## src/rtl/cpu_pkg.sv

```systemverilog
// Shared ISA and FSM definitions for the mini CPU control path.
package cpu_pkg;

    localparam logic [1:0] OP_LOADI = 2'b00;
    localparam logic [1:0] OP_ADD   = 2'b01;
    localparam logic [1:0] OP_HALT  = 2'b10;
    localparam logic [1:0] OP_STORE = 2'b11;

    localparam logic [7:0] INSTR_NOP = 8'h00;

    // IR field bit positions
    localparam int OP_HI  = 7;
    localparam int OP_LO  = 6;
    localparam int RD_HI  = 5;
    localparam int RD_LO  = 4;
    localparam int RS1_HI = 3;
    localparam int RS1_LO = 2;
    localparam int RS2_HI = 1;
    localparam int RS2_LO = 0;
    localparam int IMM_HI = 3;
    localparam int IMM_LO = 0;

    typedef enum logic [2:0] {
        S_IDLE,
        S_FETCH,
        S_DECODE,
        S_EXECUTE,
        S_HALT
    } state_t;

endpackage

```

## src/rtl/alu_add.sv

```systemverilog
// Unsigned adder producing the wrapped sum and the carry out of the top bit.
module alu_add #(
    parameter int DATA_W = 8
) (
    input  logic [DATA_W-1:0] a_i,
    input  logic [DATA_W-1:0] b_i,
    output logic [DATA_W-1:0] sum_o,
    output logic              carry_o
);

    assign {carry_o, sum_o} = {1'b0, a_i} + {1'b0, b_i};

endmodule

```

## src/rtl/control_unit.sv

```systemverilog
// Fetch/decode/execute controller: owns PC and IR, issues register-file and
// data-memory controls. Each instruction takes FETCH, DECODE, EXECUTE.
module control_unit
    import cpu_pkg::*;
#(
    parameter int DATA_W       = 8,
    parameter int ADDR_W       = 4,
    parameter int HALT_ON_WRAP = 0
) (
    input  logic              clk,
    input  logic              rst_n,
    input  logic              run,
    output logic [ADDR_W-1:0] pc_addr,
    input  logic [7:0]        instr,
    output logic [1:0]        rf_raddr_a,
    output logic [1:0]        rf_raddr_b,
    input  logic [DATA_W-1:0] rf_rdata_a,
    input  logic [DATA_W-1:0] rf_rdata_b,
    output logic              rf_we,
    output logic [1:0]        rf_waddr,
    output logic [DATA_W-1:0] rf_wdata,
    output logic              dmem_we,
    output logic [ADDR_W-1:0] dmem_addr,
    output logic [DATA_W-1:0] dmem_wdata,
    output logic              carry,
    output logic              halted
);

    state_t            state_q;
    logic [ADDR_W-1:0] pc_q;
    logic [7:0]        ir_q;
    logic              carry_q;
    logic              halted_q;
    logic              rf_we_q;
    logic              dmem_we_q;
    logic [1:0]        raddr_a_q;
    logic [1:0]        raddr_b_q;

    logic [1:0]        ir_op;
    logic [1:0]        in_op;
    logic [3:0]        ir_imm;
    logic [DATA_W-1:0] sum;
    logic              sum_carry;
    logic              wrap_blocked;

    assign ir_op  = ir_q[OP_HI:OP_LO];
    assign in_op  = instr[OP_HI:OP_LO];
    assign ir_imm = ir_q[IMM_HI:IMM_LO];

    alu_add #(.DATA_W(DATA_W)) u_alu (
        .a_i    (rf_rdata_a),
        .b_i    (rf_rdata_b),
        .sum_o  (sum),
        .carry_o(sum_carry)
    );

    assign wrap_blocked = (HALT_ON_WRAP != 0) && (pc_q == '1);

    // Strobes come straight from flops so reset kills them without a clock edge.
    always_ff @(posedge clk or negedge rst_n) begin
        if (!rst_n) begin
            state_q   <= S_IDLE;
            pc_q      <= '0;
            ir_q      <= INSTR_NOP;
            carry_q   <= 1'b0;
            halted_q  <= 1'b0;
            rf_we_q   <= 1'b0;
            dmem_we_q <= 1'b0;
            raddr_a_q <= 2'd0;
            raddr_b_q <= 2'd0;
        end else begin
            case (state_q)
                S_IDLE: begin
                    if (run) state_q <= S_FETCH;
                end
                S_FETCH: begin
                    ir_q      <= instr;
                    raddr_a_q <= (in_op == OP_STORE) ? instr[RD_HI:RD_LO] : instr[RS1_HI:RS1_LO];
                    raddr_b_q <= instr[RS2_HI:RS2_LO];
                    state_q   <= S_DECODE;
                end
                S_DECODE: begin
                    rf_we_q   <= ((ir_op == OP_LOADI) && (ir_q != INSTR_NOP)) || (ir_op == OP_ADD);
                    dmem_we_q <= (ir_op == OP_STORE);
                    state_q   <= S_EXECUTE;
                end
                S_EXECUTE: begin
                    rf_we_q   <= 1'b0;
                    dmem_we_q <= 1'b0;
                    if (ir_op == OP_ADD) carry_q <= sum_carry;
                    if ((ir_op == OP_HALT) || wrap_blocked) begin
                        state_q  <= S_HALT;
                        halted_q <= 1'b1;
                    end else begin
                        pc_q    <= pc_q + ADDR_W'(1);
                        state_q <= run ? S_FETCH : S_IDLE;
                    end
                end
                S_HALT: state_q <= S_HALT;
                default: state_q <= S_IDLE;
            endcase
        end
    end

    assign pc_addr    = pc_q;
    assign rf_raddr_a = raddr_a_q;
    assign rf_raddr_b = raddr_b_q;
    assign rf_we      = rf_we_q;
    assign rf_waddr   = ir_q[RD_HI:RD_LO];
    assign rf_wdata   = (ir_op == OP_ADD) ? sum : DATA_W'(ir_imm);
    assign dmem_we    = dmem_we_q;
    assign dmem_addr  = ADDR_W'(ir_q[IMM_HI:IMM_LO]);
    assign dmem_wdata = rf_rdata_a;
    assign carry      = carry_q;
    assign halted     = halted_q;

endmodule

```

## config.mk

```make
export PLATFORM = ihp-sg13g2
export DESIGN_NAME = control_unit
export DESIGN_NICKNAME = d
export VERILOG_FILES = /design/src/rtl/cpu_pkg.sv /design/src/rtl/alu_add.sv /design/src/rtl/control_unit.sv
export SDC_FILE = /design/constraint.sdc
export NUM_CORES = 1
export LEC_CHECK = 0
export ABC_AREA = 1
export BUFFER_PORTS_ARGS = -buffer_cell sg13g2_buf_2
export CAP_MARGIN = 40
export CORE_MARGIN = 20
export CORE_UTILIZATION = 54
export CTS_BUF_LIST = sg13g2_buf_4 sg13g2_buf_8
export DETAILED_ROUTE_END_ITERATION = 10
export GPL_TIMING_DRIVEN = 0
export PLACE_DENSITY = 0.89
export SETUP_SLACK_MARGIN = 0.02
export SLEW_MARGIN = 20
export SYNTH_ARGS = -nofsm -noshare
export SYNTH_HDL_FRONTEND = slang
export SYNTH_SLANG_ARGS = --single-unit
export TNS_END_PERCENT = 10
```

## constraint.sdc

```tcl
create_clock -name clk -period 2.9 [get_ports clk]
set_clock_uncertainty 0.2 [all_clocks]
set_input_delay 0.29 -clock clk [delete_from_list [all_inputs] [get_ports clk]]
set_output_delay 0.29 -clock clk [all_outputs]
set_load 0.01 [all_outputs]
```

## ihp-sg13g2_excerpts/config.mk

```make
# Some lines of ihp-sg13g2/config.mk
# A value set with ?= is a default, which the design's own settings replace.
export DONT_USE_CELLS += \
sg13g2_lgcp_1 \
sg13g2_sighold \
sg13g2_slgcp_1 \
sg13g2_dfrbp_2
export CORE_MARGIN ?= 17.5
export PLACE_DENSITY ?= 0.65
export MIN_ROUTING_LAYER    ?= Metal2
export MAX_ROUTING_LAYER    ?= Metal5
```

## ihp-sg13g2_excerpts/tech.lef

```lef
# Some lines of ihp-sg13g2/lef/sg13g2_tech.lef
LAYER Metal2
  TYPE ROUTING ;
  DIRECTION VERTICAL ;
  PITCH 0.48 ;
  WIDTH 0.20 ;
END Metal2
LAYER Metal3
  TYPE ROUTING ;
  DIRECTION HORIZONTAL ;
  PITCH 0.42 ;
  WIDTH 0.20 ;
END Metal3
LAYER Metal4
  TYPE ROUTING ;
  DIRECTION VERTICAL ;
  PITCH 0.48 ;
  WIDTH 0.20 ;
END Metal4
LAYER Metal5
  TYPE ROUTING ;
  DIRECTION HORIZONTAL ;
  PITCH 0.42 ;
  WIDTH 0.20 ;
END Metal5
# Some lines of ihp-sg13g2/lef/sg13g2_stdcell.lef
SITE CoreSite
  CLASS CORE ;
  SIZE 0.48 BY 3.78 ;
END CoreSite
```

## ihp-sg13g2_excerpts/setRC.tcl

```tcl
# Some lines of ihp-sg13g2/setRC.tcl
# Resistance in kohm and capacitance in pF, per um of wire. Final timing uses extracted values instead.
set_layer_rc -layer Metal2 -resistance 2.53519E-03 -capacitance 1.69121E-04
set_layer_rc -layer Metal3 -resistance 1.54329E-03 -capacitance 1.82832E-04
set_layer_rc -layer Metal4 -resistance 6.31424E-04 -capacitance 1.66454E-04
set_layer_rc -layer Metal5 -resistance 6.84051E-04 -capacitance 8.57431E-05
set_wire_rc -signal -resistance 2.07259E-03 -capacitance 1.73072E-04
set_wire_rc -clock -resistance 2.48603E-03 -capacitance 1.44812E-04
```

## ihp-sg13g2_excerpts/cells.lib

```liberty
/* Excerpt of the cell library that the flow read, with its values unchanged. It holds, for a
   selection of cell families, the type with the most total area after synthesis of the first run.
   Some cells of the worst setup path after synthesis of the first run are included. Delay tables
   are given for some arcs of that path, cut to the rows and columns near its slews and loads. Other
   cells, attributes and tables are omitted. */
/* ihp-sg13g2/lib/sg13g2_stdcell_typ_1p20V_25C.lib */
library (sg13g2_stdcell_typ_1p20V_25C) {
  delay_model : table_lookup;
  capacitive_load_unit (1,pf);
  leakage_power_unit : "1pW";
  time_unit : "1ns";
  voltage_unit : "1V";
  nom_temperature : 25;
  nom_voltage : 1.2;
  operating_conditions (sg13g2_stdcell_typ_1p20V_25C) {
    process : 1;
    temperature : 25;
    voltage : 1.2;
  }
  lu_table_template (TIMING_DELAY_7x7ds1) {
    variable_1 : input_net_transition;
    variable_2 : total_output_net_capacitance;
  }
  cell (sg13g2_buf_1) {
    area : 7.2576;
    cell_leakage_power : 110.317;
    pin (X) {
      direction : "output";
      function : "A";
      max_capacitance : 0.3;
    }
    pin (A) {
      direction : "input";
      capacitance : 0.00226339;
      rise_capacitance : 0.00229273;
      fall_capacitance : 0.00223405;
    }
  }
  cell (sg13g2_dfrbpq_1) {
    area : 48.9888;
    cell_leakage_power : 510.516;
    pin (Q) {
      direction : "output";
      function : "IQ";
      max_capacitance : 0.3;
    }
    pin (CLK) {
      direction : "input";
      capacitance : 0.00276968;
      rise_capacitance : 0.00296935;
      fall_capacitance : 0.00253673;
    }
    pin (D) {
      direction : "input";
      capacitance : 0.00141962;
      rise_capacitance : 0.00140953;
      fall_capacitance : 0.00142972;
    }
    pin (RESET_B) {
      direction : "input";
      capacitance : 0.00508666;
      rise_capacitance : 0.00509659;
      fall_capacitance : 0.00507838;
    }
    ff (IQ,IQN) {
      clear : "RESET_B'";
      clocked_on : "CLK";
      next_state : "D";
    }
  }
  cell (sg13g2_nand2_1) {
    area : 7.2576;
    pin (Y) {
      direction : "output";
      function : "!(A*B)";
      max_capacitance : 0.3;
      timing () {
        related_pin : "A";
        timing_sense : negative_unate;
        timing_type : combinational;
        cell_fall (TIMING_DELAY_7x7ds1) {
          index_1 ("0.0186, 0.0966, 0.174");
          index_2 ("0.001, 0.0234, 0.039");
          values ( \
            "0.0301493, 0.124142, 0.187883", \
            "0.0529312, 0.165599, 0.230177", \
            "0.0657727, 0.201198, 0.27019" \
          );
        }
      }
    }
    pin (A) {
      direction : "input";
      capacitance : 0.00288593;
      rise_capacitance : 0.00292764;
      fall_capacitance : 0.00284422;
    }
    pin (B) {
      direction : "input";
      capacitance : 0.00297812;
      rise_capacitance : 0.00309603;
      fall_capacitance : 0.0028602;
    }
  }
  cell (sg13g2_nand2_2) {
    area : 10.8864;
    cell_leakage_power : 160.595;
    pin (Y) {
      direction : "output";
      function : "!(A*B)";
      max_capacitance : 0.6;
      timing () {
        related_pin : "A";
        timing_sense : negative_unate;
        timing_type : combinational;
        cell_rise (TIMING_DELAY_7x7ds1) {
          index_1 ("0.0186, 0.0966");
          index_2 ("0.001, 0.0468");
          values ( \
            "0.0204448, 0.0866931", \
            "0.0389719, 0.129352" \
          );
        }
        cell_fall (TIMING_DELAY_7x7ds1) {
          index_1 ("0.0186, 0.0966, 0.174");
          index_2 ("0.001, 0.0468");
          values ( \
            "0.027759, 0.128487", \
            "0.0486642, 0.169885", \
            "0.0604594, 0.205843" \
          );
        }
      }
      timing () {
        related_pin : "B";
        timing_sense : negative_unate;
        timing_type : combinational;
        cell_fall (TIMING_DELAY_7x7ds1) {
          index_1 ("0.0186, 0.0966");
          index_2 ("0.001, 0.0468");
          values ( \
            "0.0335398, 0.133185", \
            "0.0573555, 0.170153" \
          );
        }
      }
    }
    pin (A) {
      direction : "input";
      capacitance : 0.00559162;
      rise_capacitance : 0.00568422;
      fall_capacitance : 0.00549903;
    }
    pin (B) {
      direction : "input";
      capacitance : 0.00571313;
      rise_capacitance : 0.00595231;
      fall_capacitance : 0.00547395;
    }
  }
  cell (sg13g2_nor2_2) {
    area : 10.8864;
    pin (Y) {
      direction : "output";
      function : "!(A+B)";
      max_capacitance : 0.3;
      timing () {
        related_pin : "B";
        timing_sense : negative_unate;
        timing_type : combinational;
        cell_fall (TIMING_DELAY_7x7ds1) {
          index_1 ("0.0186, 0.0966, 0.174");
          index_2 ("0.001, 0.0234");
          values ( \
            "0.0197571, 0.0476104", \
            "0.0386333, 0.0870498", \
            "0.0485818, 0.112864" \
          );
        }
      }
    }
    pin (A) {
      direction : "input";
      capacitance : 0.00580332;
      rise_capacitance : 0.0057576;
      fall_capacitance : 0.00584904;
    }
    pin (B) {
      direction : "input";
      capacitance : 0.00560432;
      rise_capacitance : 0.00575112;
      fall_capacitance : 0.00545751;
    }
  }
  cell (sg13g2_o21ai_1) {
    area : 9.072;
    pin (Y) {
      direction : "output";
      function : "!((A1+A2)*B1)";
      max_capacitance : 0.3;
      timing () {
        related_pin : "A1";
        timing_sense : negative_unate;
        timing_type : combinational;
        cell_rise (TIMING_DELAY_7x7ds1) {
          index_1 ("0.0186, 0.0966");
          index_2 ("0.001, 0.0234");
          values ( \
            "0.0668415, 0.223627", \
            "0.0953483, 0.256032" \
          );
        }
      }
    }
    pin (A1) {
      direction : "input";
      capacitance : 0.00337155;
      rise_capacitance : 0.00346418;
      fall_capacitance : 0.00327892;
    }
    pin (A2) {
      direction : "input";
      capacitance : 0.0033406;
      rise_capacitance : 0.00352754;
      fall_capacitance : 0.00315366;
    }
    pin (B1) {
      direction : "input";
      capacitance : 0.00320963;
      rise_capacitance : 0.00329962;
      fall_capacitance : 0.00311964;
    }
  }
  cell (sg13g2_xor2_1) {
    area : 14.5152;
    cell_leakage_power : 184.817;
    pin (X) {
      direction : "output";
      function : "(A^B)";
      max_capacitance : 0.3;
    }
    pin (A) {
      direction : "input";
      capacitance : 0.00574527;
      rise_capacitance : 0.00581365;
      fall_capacitance : 0.00567688;
    }
    pin (B) {
      direction : "input";
      capacitance : 0.00513561;
      rise_capacitance : 0.00521677;
      fall_capacitance : 0.00505445;
    }
  }
}
```

* Word-level counts from Yosys, hierarchy flattened
Index checks and enable logic that the tools add are counted.
** Word-level totals
- Logic and storage cells :: 38
- Bits in registers :: 23
- Output and inout bits :: 34
- Bits of input ports :: 27
** Operators by class
- Add/subtract/negate cells :: 2
- Equality and inequality tests :: 9
- Muxes and demuxes :: 8
- Bitwise logic cells :: 1
- Reduce and logical (&&, ||, !) cells :: 9
** Operator list (count)
- case mux 3 bit (5 select lines) :: 1
- adder 8 x 8 -> 9 bit :: 1
- two-way mux 8 bit :: 1
- nonzero test 8 bit :: 1
- == test 2 bit (second input constant) :: 3
- == test 3 x 2 -> 1 bit (second input constant) :: 2
- two-way mux 3 bit :: 2
- AND reduction 2 bit :: 3
- adder 4 x 1 -> 4 bit (second input constant) :: 1
- case mux 1 bit (2 select lines) :: 2
- == test 3 x 1 -> 1 bit (second input constant) :: 1
- == test 3 bit (second input constant) :: 1
- logical NOT 3 bit :: 1
- == test 2 x 1 -> 1 bit (second input constant) :: 1
- logical NOT 2 bit :: 1
- two-way mux 2 bit :: 1
- inequality test 2 bit (second input constant) :: 1
- nonzero test 2 bit :: 1
- logical AND 1 bit :: 1
- logical OR 1 bit :: 1
- two-way mux 1 bit :: 1
- NOT 1 bit :: 1

* Longest topological paths before layout
Gate-level depths: netlist of the first run.
- Word-level depth :: 4
- Gate-level depth with buffers :: 15
- Depth with buffers taken out :: 15

* By module
A second synthesis of the first run with hierarchy kept.
** Unflattened totals
- Cells, all modules :: 171
- Area total of the unflattened synthesis :: 2413.2 um^2
** By module, submodules not included
- control_unit :: area each 1985.0 um^2, seq. area each 1028.8 um^2, instances 1, cells each 131
- alu_add :: area each 428.2 um^2, seq. area each 0.0 um^2, instances 1, cells each 40

* Worst setup path after synthesis of the first run
OpenSTA, ideal clock, no wires.
- Kind :: input -> output
- Start point :: input rf_rdata_b[0]
- End point :: output rf_wdata[7]
- Arrival :: 1.065 ns
- Setup slack :: 1.345 ns
- Stages :: 15
- Buffers on the path :: 0
- Data required time :: 2.410 ns
- Cell sequence :: nand2_2 o21ai_1 nand2_1 nand2_2 nand2_2 nand2_2 nand2_2 nand2_2 nand2_2 nand2_2 nand2_2 nand2_2 nand2_2 nand2_2 nor2_2
** Between the ends
- Longest elaborated chain between the ends :: 2
** Ends and longest elaborated chain
- start, declared :: line control_unit.sv:18 : input logic [DATA_W-1:0] rf_rdata_b,
- adder 8 x 8 -> 9 bit :: line alu_add.sv:11 : assign {carry_o, sum_o} = {1'b0, a_i} + {1'b0, b_i};
- two-way mux 8 bit :: line control_unit.sv:110 : assign rf_wdata = (ir_op == OP_ADD) ? sum : DATA_W'(ir_imm);
- end, declared :: line control_unit.sv:21 : output logic [DATA_W-1:0] rf_wdata,
Every way passes these cells.

* Worst setup path after layout of the first run
- Start point :: input rf_rdata_a[0]
- End point :: output rf_wdata[7]
** Between the ends
- Longest elaborated chain between the ends :: 2
** Ends and longest elaborated chain
- start, declared :: line control_unit.sv:17 : input logic [DATA_W-1:0] rf_rdata_a,
- adder 8 x 8 -> 9 bit :: line alu_add.sv:11
- two-way mux 8 bit :: line control_unit.sv:110
Every way passes these cells.

* The excerpt's cells in the synthesized netlist of the first run
** Instances and area
- dfrbpq_1 :: count 21, area 1028.8 um^2
- buf_1 :: count 18, area 130.6 um^2
- nand2_2 :: count 12, area 130.6 um^2
- xor2_1 :: count 9, area 130.6 um^2
- nand2_1 :: count 14, area 101.6 um^2
- o21ai_1 :: count 7, area 63.5 um^2
- nor2_2 :: count 2, area 21.8 um^2
- types not in the excerpt (17) :: count 69, area 644.0 um^2
- all cells :: count 152, area 2251.6 um^2

* Slew, load and delay along the worst setup path after synthesis of the first run
OpenSTA, ideal clock, no wires.
** Start of the path
- Kind :: input -> output
- Input arrival :: 0.2900 ns
** Arcs
- nand2_2 :: timing arc B->Y, transitions rise->fall, input transition 0.0000 ns, fanout 3, output load 0.0114 pF, arc delay 0.0499 ns, output arrival 0.3399 ns
- o21ai_1 :: timing arc A1->Y, transitions fall->rise, input transition 0.0433 ns, fanout 2, output load 0.0080 pF, arc delay 0.1255 ns, output arrival 0.4654 ns
- nand2_1 :: timing arc A->Y, transitions rise->fall, input transition 0.1162 ns, fanout 1, output load 0.0055 pF, arc delay 0.0800 ns, output arrival 0.5453 ns
- nand2_2 :: timing arc A->Y, transitions fall->rise, input transition 0.0602 ns, fanout 2, output load 0.0108 pF, arc delay 0.0472 ns, output arrival 0.5926 ns
- nand2_2 :: timing arc A->Y, transitions rise->fall, input transition 0.0396 ns, fanout 1, output load 0.0055 pF, arc delay 0.0438 ns, output arrival 0.6364 ns
- nand2_2 :: timing arc A->Y, transitions fall->rise, input transition 0.0403 ns, fanout 2, output load 0.0092 pF, arc delay 0.0387 ns, output arrival 0.6751 ns
- nand2_2 :: timing arc A->Y, transitions rise->fall, input transition 0.0360 ns, fanout 2, output load 0.0077 pF, arc delay 0.0479 ns, output arrival 0.7230 ns
- nand2_2 :: timing arc A->Y, transitions fall->rise, input transition 0.0442 ns, fanout 2, output load 0.0092 pF, arc delay 0.0398 ns, output arrival 0.7628 ns
- nand2_2 :: timing arc A->Y, transitions rise->fall, input transition 0.0360 ns, fanout 2, output load 0.0077 pF, arc delay 0.0479 ns, output arrival 0.8107 ns
- nand2_2 :: timing arc A->Y, transitions fall->rise, input transition 0.0442 ns, fanout 2, output load 0.0092 pF, arc delay 0.0398 ns, output arrival 0.8506 ns
- nand2_2 :: timing arc A->Y, transitions rise->fall, input transition 0.0360 ns, fanout 2, output load 0.0077 pF, arc delay 0.0479 ns, output arrival 0.8985 ns
- nand2_2 :: timing arc A->Y, transitions fall->rise, input transition 0.0442 ns, fanout 2, output load 0.0087 pF, arc delay 0.0390 ns, output arrival 0.9374 ns
- nand2_2 :: timing arc A->Y, transitions rise->fall, input transition 0.0350 ns, fanout 2, output load 0.0114 pF, arc delay 0.0559 ns, output arrival 0.9934 ns
- nand2_2 :: timing arc A->Y, transitions fall->rise, input transition 0.0536 ns, fanout 1, output load 0.0058 pF, arc delay 0.0368 ns, output arrival 1.0301 ns
- nor2_2 :: timing arc B->Y, transitions rise->fall, input transition 0.0293 ns, fanout 1, output load 0.0100 pF, arc delay 0.0347 ns, output arrival 1.0648 ns
** At the end point
- Arrival :: 1.0648 ns
- Data required time :: 2.4100 ns
- Setup slack :: 1.3452 ns

==> impl_metrics.py, run 1 <==
metrics = {
    "sta": {
        "drv_fanout": 0,
        "fin_setup_tns_ns": 0,
        "fmax_mhz": 544,
        "hold_viol": 0,
        "drv_slew": 0,
        "tightest_slew_ns": 0.230,
        "slew-limit-headroom_pct": 90.8,
        "rsz0062_at_grt": "false",
        "final.min_clock_period_ns": 1.84,
        "period_share_pct": 63.4,
        "hold_ws_ns": 0.0808,
        "setup_viol": 0,
    },
    "detailed_routing": {
        "vias_per_cell": 5.04,
        "drtIter0Drc": 63,
        "drt-total-wl_mm": 5.10,
        "drc_errors": 0,
        "post_drt_wl_per_cell_um": 22.6,
        "ant_nets": 0,
        "first_pass_iters": 4,
        "vias": 1139,
    },
    "logic_synthesis": {
        "syn_nets": 179,
        "synth_area_um2": 2250,
        "synth_area_leaders": "dfrbpq_1, buf_1, nand2_2",
        "netlist_instances": 152,
        "synth_common_cells": "dfrbpq_1, buf_1, inv_1, nand2_1",
        "synth_cell_types": 24,
        "ys_seq_elements": 21,
        "synth_ff_type": "dfrbpq_1",
        "yosysTopAreaCellShare_pct": 45.7,
        "yosys.area.top_type": "dfrbpq_1",
        "seq_area_frac_synth_pct": 45.7,
        "yosysWarnings": 1,
        "syn_avg_cell_area_um2": 14.8,
        "yosysMostFrequentCell": "dfrbpq_1",
    },
    "clock_network": {
        "numCtsBuffers": 5,
        "cts_root_buf": "buf_4",
        "ctsHoldBuffers": 0,
        "clockBufferDepth": 2,
        "clock-sinks": 21,
        "clock_latency_ns": 0.19,
        "cts_tree": "built",
        "path_clk_slew_ns": 0.05,
        "cts-htree-levels": 2,
        "postCtsSetupBuffers": 0,
        "ctsResizeCount": 0,
    },
    "pwr": {
        "finalPower_w": 0.00127,
        "seqPwrFrac_pct": 50.6,
        "powerDensity_nw_per_um2": 433,
        "switchingPower_w": 0.000385,
        "p_int_w": 0.000884,
        "clkPwrFrac_pct": 10.4,
        "leakagePower_nw": 80.3,
        "combPwrFrac_pct": 39.1,
        "power.switching_fraction_pct": 30.3,
        "peakVddDrop_v": 0.00658,
    },
    "floorplan": {
        "pin_count": 61,
        "nWellTaps": 0,
        "die-area_um2": 10900,
        "num_rows": 16,
        "die_h_um": 105,
        "core_um2": 3890,
        "die_w_um": 105,
        "initial_core_util_pct": 57.9,
    },
    "place": {
        "gp_congestion": 0.561,
        "hpwl_mm": 4.40,
        "io_buffers": 60,
        "dp_cells": 218,
    },
    "finish": {
        "n_fill_cell": 184,
        "stdcell_count": 226,
        "final_layout_size_suffix_gt1_share_pct": 36.7,
        "final_util_pct": 75.3,
        "fin_nets": 252,
        "area_delta_synth_final_pct": 30.1,
        "antenna_cells": 0,
    },
    "grt": {
        "antenna_found_initial": 0,
        "groute.usage.overall_pct": 6.80,
        "grt_max_degree": 9,
        "grt_pass1_wl_mm": 7.98,
        "first_global_vias": 1214,
        "grt_overflow": 0,
    },
    "worst_setup_path": {
        "end_kind": "output port",
        "worstSetupStartpointType": "input port",
        "worstPathRequired_ns": 2.41,
        "cp.arrival_ns": 1.35,
        "cp_top_family": "simple AND/OR/NAND/NOR gates",
        "max_stage_delay_ns": 0.17,
        "crit_type": "input port to output port",
        "cpMostUsedCell": "nand2_2",
        "path_cells": "buf_2, nand2_2, o21ai_1, nand2_1, nand2_2, nand2_2, nand2_2, nand2_2, nand2_2, nand2_2, nand2_2, nand2_2, nand2_2, nand2_2, nand2_2, nor2_2, buf_2",
        "cp_slowest_cell": "o21ai_1",
        "crit_buf_inv": 2,
        "crit_fanout": 3,
    },
    "status": {
        "status": "finished, final reports clean",
    },
    "job": {
        "drv_cap": 0,
    },
    "hold_path": {
        "hold_class": "input port to flip-flop",
    },
}
-- cell type report --
| cell class | instances | area [um2] | area share, % |
|---|---|---|---|
| flip-flops and latches | 21 | 1030 | 35.1 |
| multi-input cells | 97 | 994 | 34.0 |
| repair buffers | 66 | 588 | 20.1 |
| plain buffers | 19 | 145 | 4.96 |
| inverters | 15 | 83.5 | 2.85 |
| clock buffers | 5 | 72.6 | 2.48 |
| clock inverters | 3 | 16.3 | 0.558 |
-- per-stage QoR --
step	cell area (um2)	setup WS, ns
floorplan	2250	1.35
global placement	2800	1.15
detailed placement	2840	1.07
CTS	2930	1.07
global route	2930	0.962
finish	2930	1.06
-- cells by family after synthesis --
logic type	Yosys count	share of synthesized area [%]
flops	21	45.7
simple gates	56	21.8
buf+inv	34	10.2
mux	5	4.03
xor+xnor	12	7.74
compound gates	24	10.6
-- power by group through the flow --
stage | logic [W] | registers [W] | clock network [W]
after floorplan | 0.000277 | 0.000641 | 0
after global placement | 0.000475 | 0.000637 | 0
after detailed placement | 0.000501 | 0.000646 | 0
after CTS | 0.000503 | 0.000642 | 0.000135
after global routing | 0.000549 | 0.000654 | 0.000145
final | 0.000496 | 0.000641 | 0.000131
-- final timing paths --
check,startpoint,endpoint,slack [ns],depth (start not counted)
min in group asynchronous,rst_n,ir_q[6]$_DFFE_PN0P_,0.18,2
worst max register to register,state_q[1]$_DFFE_PN0P_,pc_addr[3]$_DFFE_PN0P_,1.50,9
worst max-delay path,rf_rdata_a[0],rf_wdata[7],1.06,17
worst min register to register,halted$_DFFE_PN0P_,halted$_DFFE_PN0P_,0.09,1
worst min-delay path,instr[0],ir_q[0]$_DFFE_PN0P_,0.08,3
max in group asynchronous,rst_n,pc_addr[1]$_DFFE_PN0P_,2.01,3
-- registers in the layout, indices dropped and copies added, names as in the netlist --
signal,cells
pc_addr,4
rf_raddr_a,2
state_q,3
ir_q,8
halted,1
carry,1
dmem_we,1
rf_we,1
-- layer usage --
| layer | wire [um] | up-vias | track usage, % |
|---|---|---|---|
| Metal1 | - | 633 | - |
| Metal2 | 2860 | 488 | 18.4 |
| Metal3 | 2140 | 18 | 9.95 |
| Metal4 | 109 | 0 | 0 |
| Metal5 | 0 | - | 0 |
-- layout by cell type (no fill, tap or decap) --
cell type / instances
nor2_1: 12
and2_1: 1
nor3_1: 2
xnor2_1: 3
buf_4: 6
nor2b_1: 6
a21oi_1: 11
a21o_1: 1
nand2_1: 14
o21ai_1: 7
nand3_1: 4
buf_1: 24
dfrbpq_1: 21
inv_1: 17
xor2_1: 9
buf_2: 60
nand3b_1: 1
nand2b_1: 1
a21oi_2: 2
a22oi_1: 3
nor4_1: 1
nand2_2: 12
inv_2: 1
mux2_1: 5
nor2_2: 2
-- worst reg2reg max path: cells and delay by family (launching register included) --
family	cells	stage delay [ns]
compound gates	1	0.11
xor+xnor	1	0.11
buf+inv	3	0.19
flops	1	0.19
simple gates	4	0.48
Power figures use the tool's default switching activity.
==> run 2: changes to the inputs <==
--- a/config.mk
+++ b/config.mk
@@ -9,11 +9,11 @@
 export BUFFER_PORTS_ARGS = -buffer_cell sg13g2_buf_2
 export CAP_MARGIN = 40
 export CORE_MARGIN = 20
-export CORE_UTILIZATION = 54
+export CORE_UTILIZATION = 50
 export CTS_BUF_LIST = sg13g2_buf_4 sg13g2_buf_8
 export DETAILED_ROUTE_END_ITERATION = 10
 export GPL_TIMING_DRIVEN = 0
-export PLACE_DENSITY = 0.89
+export PLACE_DENSITY = 0.83
 export SETUP_SLACK_MARGIN = 0.02
 export SLEW_MARGIN = 20
 export SYNTH_ARGS = -nofsm -noshare
==> constraint.sdc (replaced) <==
create_clock -name clk -period 1.84 [get_ports clk]
set_clock_uncertainty 0.2 [all_clocks]
set_input_delay 0.184 -clock clk [delete_from_list [all_inputs] [get_ports clk]]
set_output_delay 0.184 -clock clk [all_outputs]
set_load 0.01 [all_outputs]
==> impl_metrics.py, run 2 (same netlist as run 1, synthesis figures left out) <==
metrics = {
    "status": {
        "status": "finished, final reports clean",
    },
    "sta": {
        "setup_viol": 0,
        "tightest_slew_ns": 0.242,
        "setup_ws_ns": 0.190,
        "hold_viol": 0,
        "slew-limit-headroom_pct": 90.3,
        "fin_setup_tns_ns": 0,
        "final.min_clock_period_ns": 1.65,
        "drv_fanout": 0,
        "rsz0062_at_grt": "false",
        "period_share_pct": 89.7,
        "drv_slew": 0,
        "fmax_mhz": 606,
    },
    "detailed_routing": {
        "vias_per_cell": 5.23,
        "drc_errors": 0,
        "route.metal4.wl_um": 157,
        "drtIter0Drc": 80,
        "post_drt_wl_per_cell_um": 23.4,
        "metal3_length_mm": 2.24,
        "drt-total-wl_mm": 5.48,
        "ant_nets": 0,
        "first_pass_iters": 4,
        "wl_metal2_mm": 3.08,
        "vias": 1224,
    },
    "worst_setup_path": {
        "path_cells": "inv_1, nor2_1, buf_4, buf_1, o21ai_1, nor2b_1, buf_2",
        "cp_top_family": "buffers and inverters",
        "rrSetupSlack_ns": 0.42,
        "cp_slowest_cell": "nor2_1",
        "crit_type": "flip-flop to output port",
        "worstSetupStartpointType": "flip-flop",
        "r2r-end": "pc_addr[3]$_DFFE_PN0P_",
        "cp.arrival_ns": 1.27,
        "max_stage_delay_ns": 0.20,
        "worstPathRequired_ns": 1.46,
        "crit_fanout": 8,
        "end_kind": "output port",
        "reg2reg_from": "state_q[1]$_DFFE_PN0P_",
        "rr_worst_depth": 9,
        "crit_buf_inv": 4,
        "cp.depth": 7,
    },
    "clock_network": {
        "clock_latency_ns": 0.19,
        "cts_tree": "built",
        "numCtsBuffers": 5,
        "ctsResizeCount": 0,
        "cts_root_buf": "buf_4",
        "ctsHoldBuffers": 8,
        "clock-sinks": 21,
        "cts-htree-levels": 2,
        "path_clk_slew_ns": 0.04,
        "clockBufferDepth": 2,
        "postCtsSetupBuffers": 0,
    },
    "finish": {
        "mostFrequentLayoutCells": "buf_2, buf_1, dfrbpq_1, inv_1, nand2_1",
        "regMostFlops": "ir_q",
        "final_layout_size_suffix_gt1_share_pct": 35.5,
        "area_delta_synth_final_pct": 35.9,
        "largest_register_ffs": 8,
        "fin_nets": 260,
        "final_common_cell": "buf_2",
        "antenna_cells": 0,
    },
    "hold_path": {
        "hp-start": "instr[3]",
        "min_path_cells": 2,
        "hold_class": "input port to flip-flop",
        "hold-path-endpoint": "ir_q[3]$_DFFE_PN0P_",
    },
    "floorplan": {
        "die_w_um": 107,
        "nWellTaps": 0,
        "core_um2": 4290,
        "die-area_um2": 11500,
        "die_h_um": 107,
        "pin_count": 61,
        "initial_core_util_pct": 52.5,
        "num_rows": 17,
    },
    "grt": {
        "grt_overflow": 0,
        "first_global_vias": 1216,
        "antenna_found_initial": 0,
        "groute.usage.overall_pct": 6.77,
        "grt_max_degree": 9,
        "grt_pass1_wl_mm": 8.16,
    },
    "pwr": {
        "peakVddDrop_v": 0.00746,
        "leakagePower_nw": 98.2,
        "powerDensity_nw_per_um2": 659,
    },
    "place": {
        "place_ws_ns": 0.258,
        "io_buffers": 60,
        "gp_congestion": 0.571,
        "hpwl_mm": 4.44,
    },
    "job": {
        "drv_cap": 0,
    },
}
[run 2: routing by layer]
layer / track usage, % / part of all wire [%] / up-vias
Metal1: - / - / 652
Metal2: 19.1 / 56 / 548
Metal3: 9.05 / 41 / 24
Metal4: 0.350 / 2.9 / 0
Metal5: 0 / 0 / -
[run 2: final cells by class]
class | count | area [um2]
clock buffers | 5 | 72.6
flip-flops and latches | 21 | 1030
repair buffers | 74 | 719
multi-input cells | 97 | 994
inverters | 15 | 83.5
clock inverters | 3 | 16.3
plain buffers | 19 | 145
fillers | 211 | 1230
[run 2: through the flow]
stage	hold WS (ns)	utilization (%)	power (W)	area, um2	cells
after floorplan	0.0810	-	0.00145	2250	152
after global placement	0.0663	65.2	0.00176	2800	212
after detailed placement	0.0750	66.2	0.00180	2840	218
after CTS	0.000610	71.4	0.00202	3060	234
after global routing	0.00617	71.4	0.00213	3060	234
final	0.00682	71.4	0.00202	3060	234
[run 2: worst max path at each step]
stage	slack, ns	end	from
6_report	0.19	rf_wdata[6]	ir_q[6]$_DFFE_PN0P_
5_1_grt	0.09	rf_wdata[4]	ir_q[6]$_DFFE_PN0P_
4_1_cts	0.18	rf_wdata[6]	ir_q[6]$_DFFE_PN0P_
3_5_place_dp	0.26	rf_wdata[7]	rf_rdata_b[0]
3_3_place_gp	0.30	rf_wdata[7]	rf_rdata_b[0]
2_1_floorplan	0.50	rf_wdata[7]	rf_rdata_b[0]
[run 2: report_power, final]
part           total, W  switching (W)  internal (W)
Clock          0.000209       0.000104      0.000105
Sequential      0.00101      0.0000996      0.000910
Combinational  0.000798       0.000412      0.000386
Total           0.00202       0.000615       0.00140
==> run 3: changes to the inputs <==
==> constraint.sdc (replaced) <==
create_clock -name clk -period 1.84 [get_ports clk]
set_clock_uncertainty 0.2 [all_clocks]
set_input_delay 0.368 -clock clk [delete_from_list [all_inputs] [get_ports clk]]
set_output_delay 0.368 -clock clk [all_outputs]
set_load 0.01 [all_outputs]
==> impl_metrics.py, run 3 (same netlist as run 1, synthesis figures left out) <==
metrics = {
    "floorplan": {
        "nWellTaps": 0,
        "pin_count": 61,
        "initial_core_util_pct": 52.5,
        "die_w_um": 107,
        "core_um2": 4290,
        "die_h_um": 107,
        "die-area_um2": 11500,
        "num_rows": 17,
    },
    "detailed_routing": {
        "drtIter0Drc": 102,
        "post_drt_wl_per_cell_um": 24.2,
        "drc_errors": 0,
        "vias": 1356,
        "drt-total-wl_mm": 6.16,
        "ant_nets": 0,
        "first_pass_iters": 4,
        "vias_per_cell": 5.34,
    },
    "clock_network": {
        "cts-htree-levels": 2,
        "cts_root_buf": "buf_4",
        "clock-sinks": 21,
        "clockBufferDepth": 2,
        "path_clk_slew_ns": 0.04,
        "clock_latency_ns": 0.19,
        "cts_tree": "built",
        "numCtsBuffers": 5,
    },
    "sta": {
        "hold_ws_ns": 0.0870,
        "setup_viol": 6,
        "hold_viol": 0,
        "drv_slew": 0,
        "rsz0062_at_grt": "true",
        "period_share_pct": 104,
        "setup_ws_ns": -0.0664,
        "slew-limit-headroom_pct": 90.3,
        "tightest_slew_ns": 0.242,
        "fmax_mhz": 525,
        "final.min_clock_period_ns": 1.91,
        "drv_fanout": 0,
    },
    "grt": {
        "groute.usage.overall_pct": 7.69,
        "grt_pass1_wl_mm": 9.24,
        "grt_max_degree": 9,
        "grt_overflow": 0,
        "first_global_vias": 1371,
        "antenna_found_initial": 0,
    },
    "job": {
        "drv_cap": 0,
    },
    "worst_setup_path": {
        "crit_type": "input port to output port",
        "crit_fanout": 3,
        "end_kind": "output port",
        "worstSetupStartpointType": "input port",
        "worstPathRequired_ns": 1.27,
        "rrSetupSlack_ns": 0.37,
        "cp.arrival_ns": 1.34,
        "rr_worst_depth": 9,
    },
    "finish": {
        "multi_input_area_um2": 998,
        "final_common_cell": "buf_2",
        "regMostFlops": "ir_q",
        "largest_register_ffs": 8,
        "n_fill_cell": 209,
        "post-route-cell-area_um2": 3240,
        "seqCellArea_um2": 1030,
        "final_util_pct": 75.7,
        "area_delta_synth_final_pct": 44.1,
        "fin_nets": 280,
        "antenna_cells": 0,
        "final_layout_size_suffix_gt1_share_pct": 34.6,
        "mostFrequentLayoutCells": "buf_2, buf_1, dfrbpq_1, inv_1, nand2_1",
    },
    "pwr": {
        "peakVddDrop_v": 0.00386,
        "seqPwrFrac_pct": 49.5,
        "combPwrFrac_pct": 40.3,
        "leakagePower_nw": 88.4,
        "powerDensity_nw_per_um2": 633,
        "p_int_w": 0.00142,
        "power.switching_fraction_pct": 30.9,
        "switchingPower_w": 0.000633,
        "finalPower_w": 0.00205,
        "clkPwrFrac_pct": 10.2,
    },
    "place": {
        "dpl-instance-area_um2": 2840,
        "gp_congestion": 0.571,
        "place_ws_ns": -0.110,
        "hpwl_mm": 4.44,
        "io_buffers": 60,
    },
    "status": {
        "violations": "setup timing",
        "status": "finished, violations left",
    },
    "hold_path": {
        "min_path_cells": 1,
        "hold_class": "flip-flop to flip-flop",
    },
}
run 3: final cells by class:
| type | count | share of cell area (%) |
|---|---|---|
| repair buffers | 94 | 27.7 |
| plain buffers | 19 | 4.47 |
| flip-flops and latches | 21 | 31.7 |
| inverters | 15 | 2.57 |
| multi-input cells | 97 | 30.8 |
| clock inverters | 3 | 0.503 |
| clock buffers | 5 | 2.24 |
run 3: critical path, stage by stage:
cell and delay (ns):
buf_8 0.06, nor2_2 0.03, buf_1 0.06, buf_1 0.06
buf_1 0.07, buf_1 0.06, buf_1 0.06, buf_1 0.07
buf_1 0.06, nor2b_1 0.10, xor2_1 0.15, a21oi_1 0.09
buf_2 0.10
run 3: repair_timing:
action                     4_1_cts  5_1_grt
setup endpoints to repair        5        8
resized for setup                7        4
hold buffers                     0        0
setup buffers                   29        0
pin swaps                        4        2
run 3: per-stage QoR:
stage / cells / setup TNS, ns
2_1_floorplan: 152 / 0
3_3_place_gp: 212 / -0.0706
3_5_place_dp: 218 / -0.141
4_1_cts: 255 / -0.00208
5_1_grt: 254 / -0.706
6_report: 254 / -0.156
run 3: final timing paths:
| path | from | end |
|---|---|---|
| worst max-delay path | rf_rdata_a[1] | rf_wdata[1] |
| worst min-delay path | halted$_DFFE_PN0P_ | halted$_DFFE_PN0P_ |
| worst max register to register | state_q[1]$_DFFE_PN0P_ | pc_addr[3]$_DFFE_PN0P_ |
| worst min register to register | halted$_DFFE_PN0P_ | halted$_DFFE_PN0P_ |
| max in group asynchronous | rst_n | ir_q[0]$_DFFE_PN0P_ |
| min in group asynchronous | rst_n | ir_q[6]$_DFFE_PN0P_ |
run 3: power groups by stage:
| stage | registers (W) | logic [W] | clock network (W) |
|---|---|---|---|
| final | 0.00102 | 0.000827 | 0.000210 |
| after floorplan | 0.00101 | 0.000436 | 0 |
| after detailed placement | 0.00101 | 0.000789 | 0 |
| after global placement | 0.00101 | 0.000752 | 0 |
| after CTS | 0.00101 | 0.000823 | 0.000210 |
| after global routing | 0.00103 | 0.000908 | 0.000231 |
run 3: metal layers:
metal   up-vias  global-route usage (%)  routed length (um)
Metal5        -                       0                  28
Metal4        2                   0.656                 417
Metal3       52                    10.2                2480
Metal2      612                    21.5                3230
Metal1      690                       -                   -
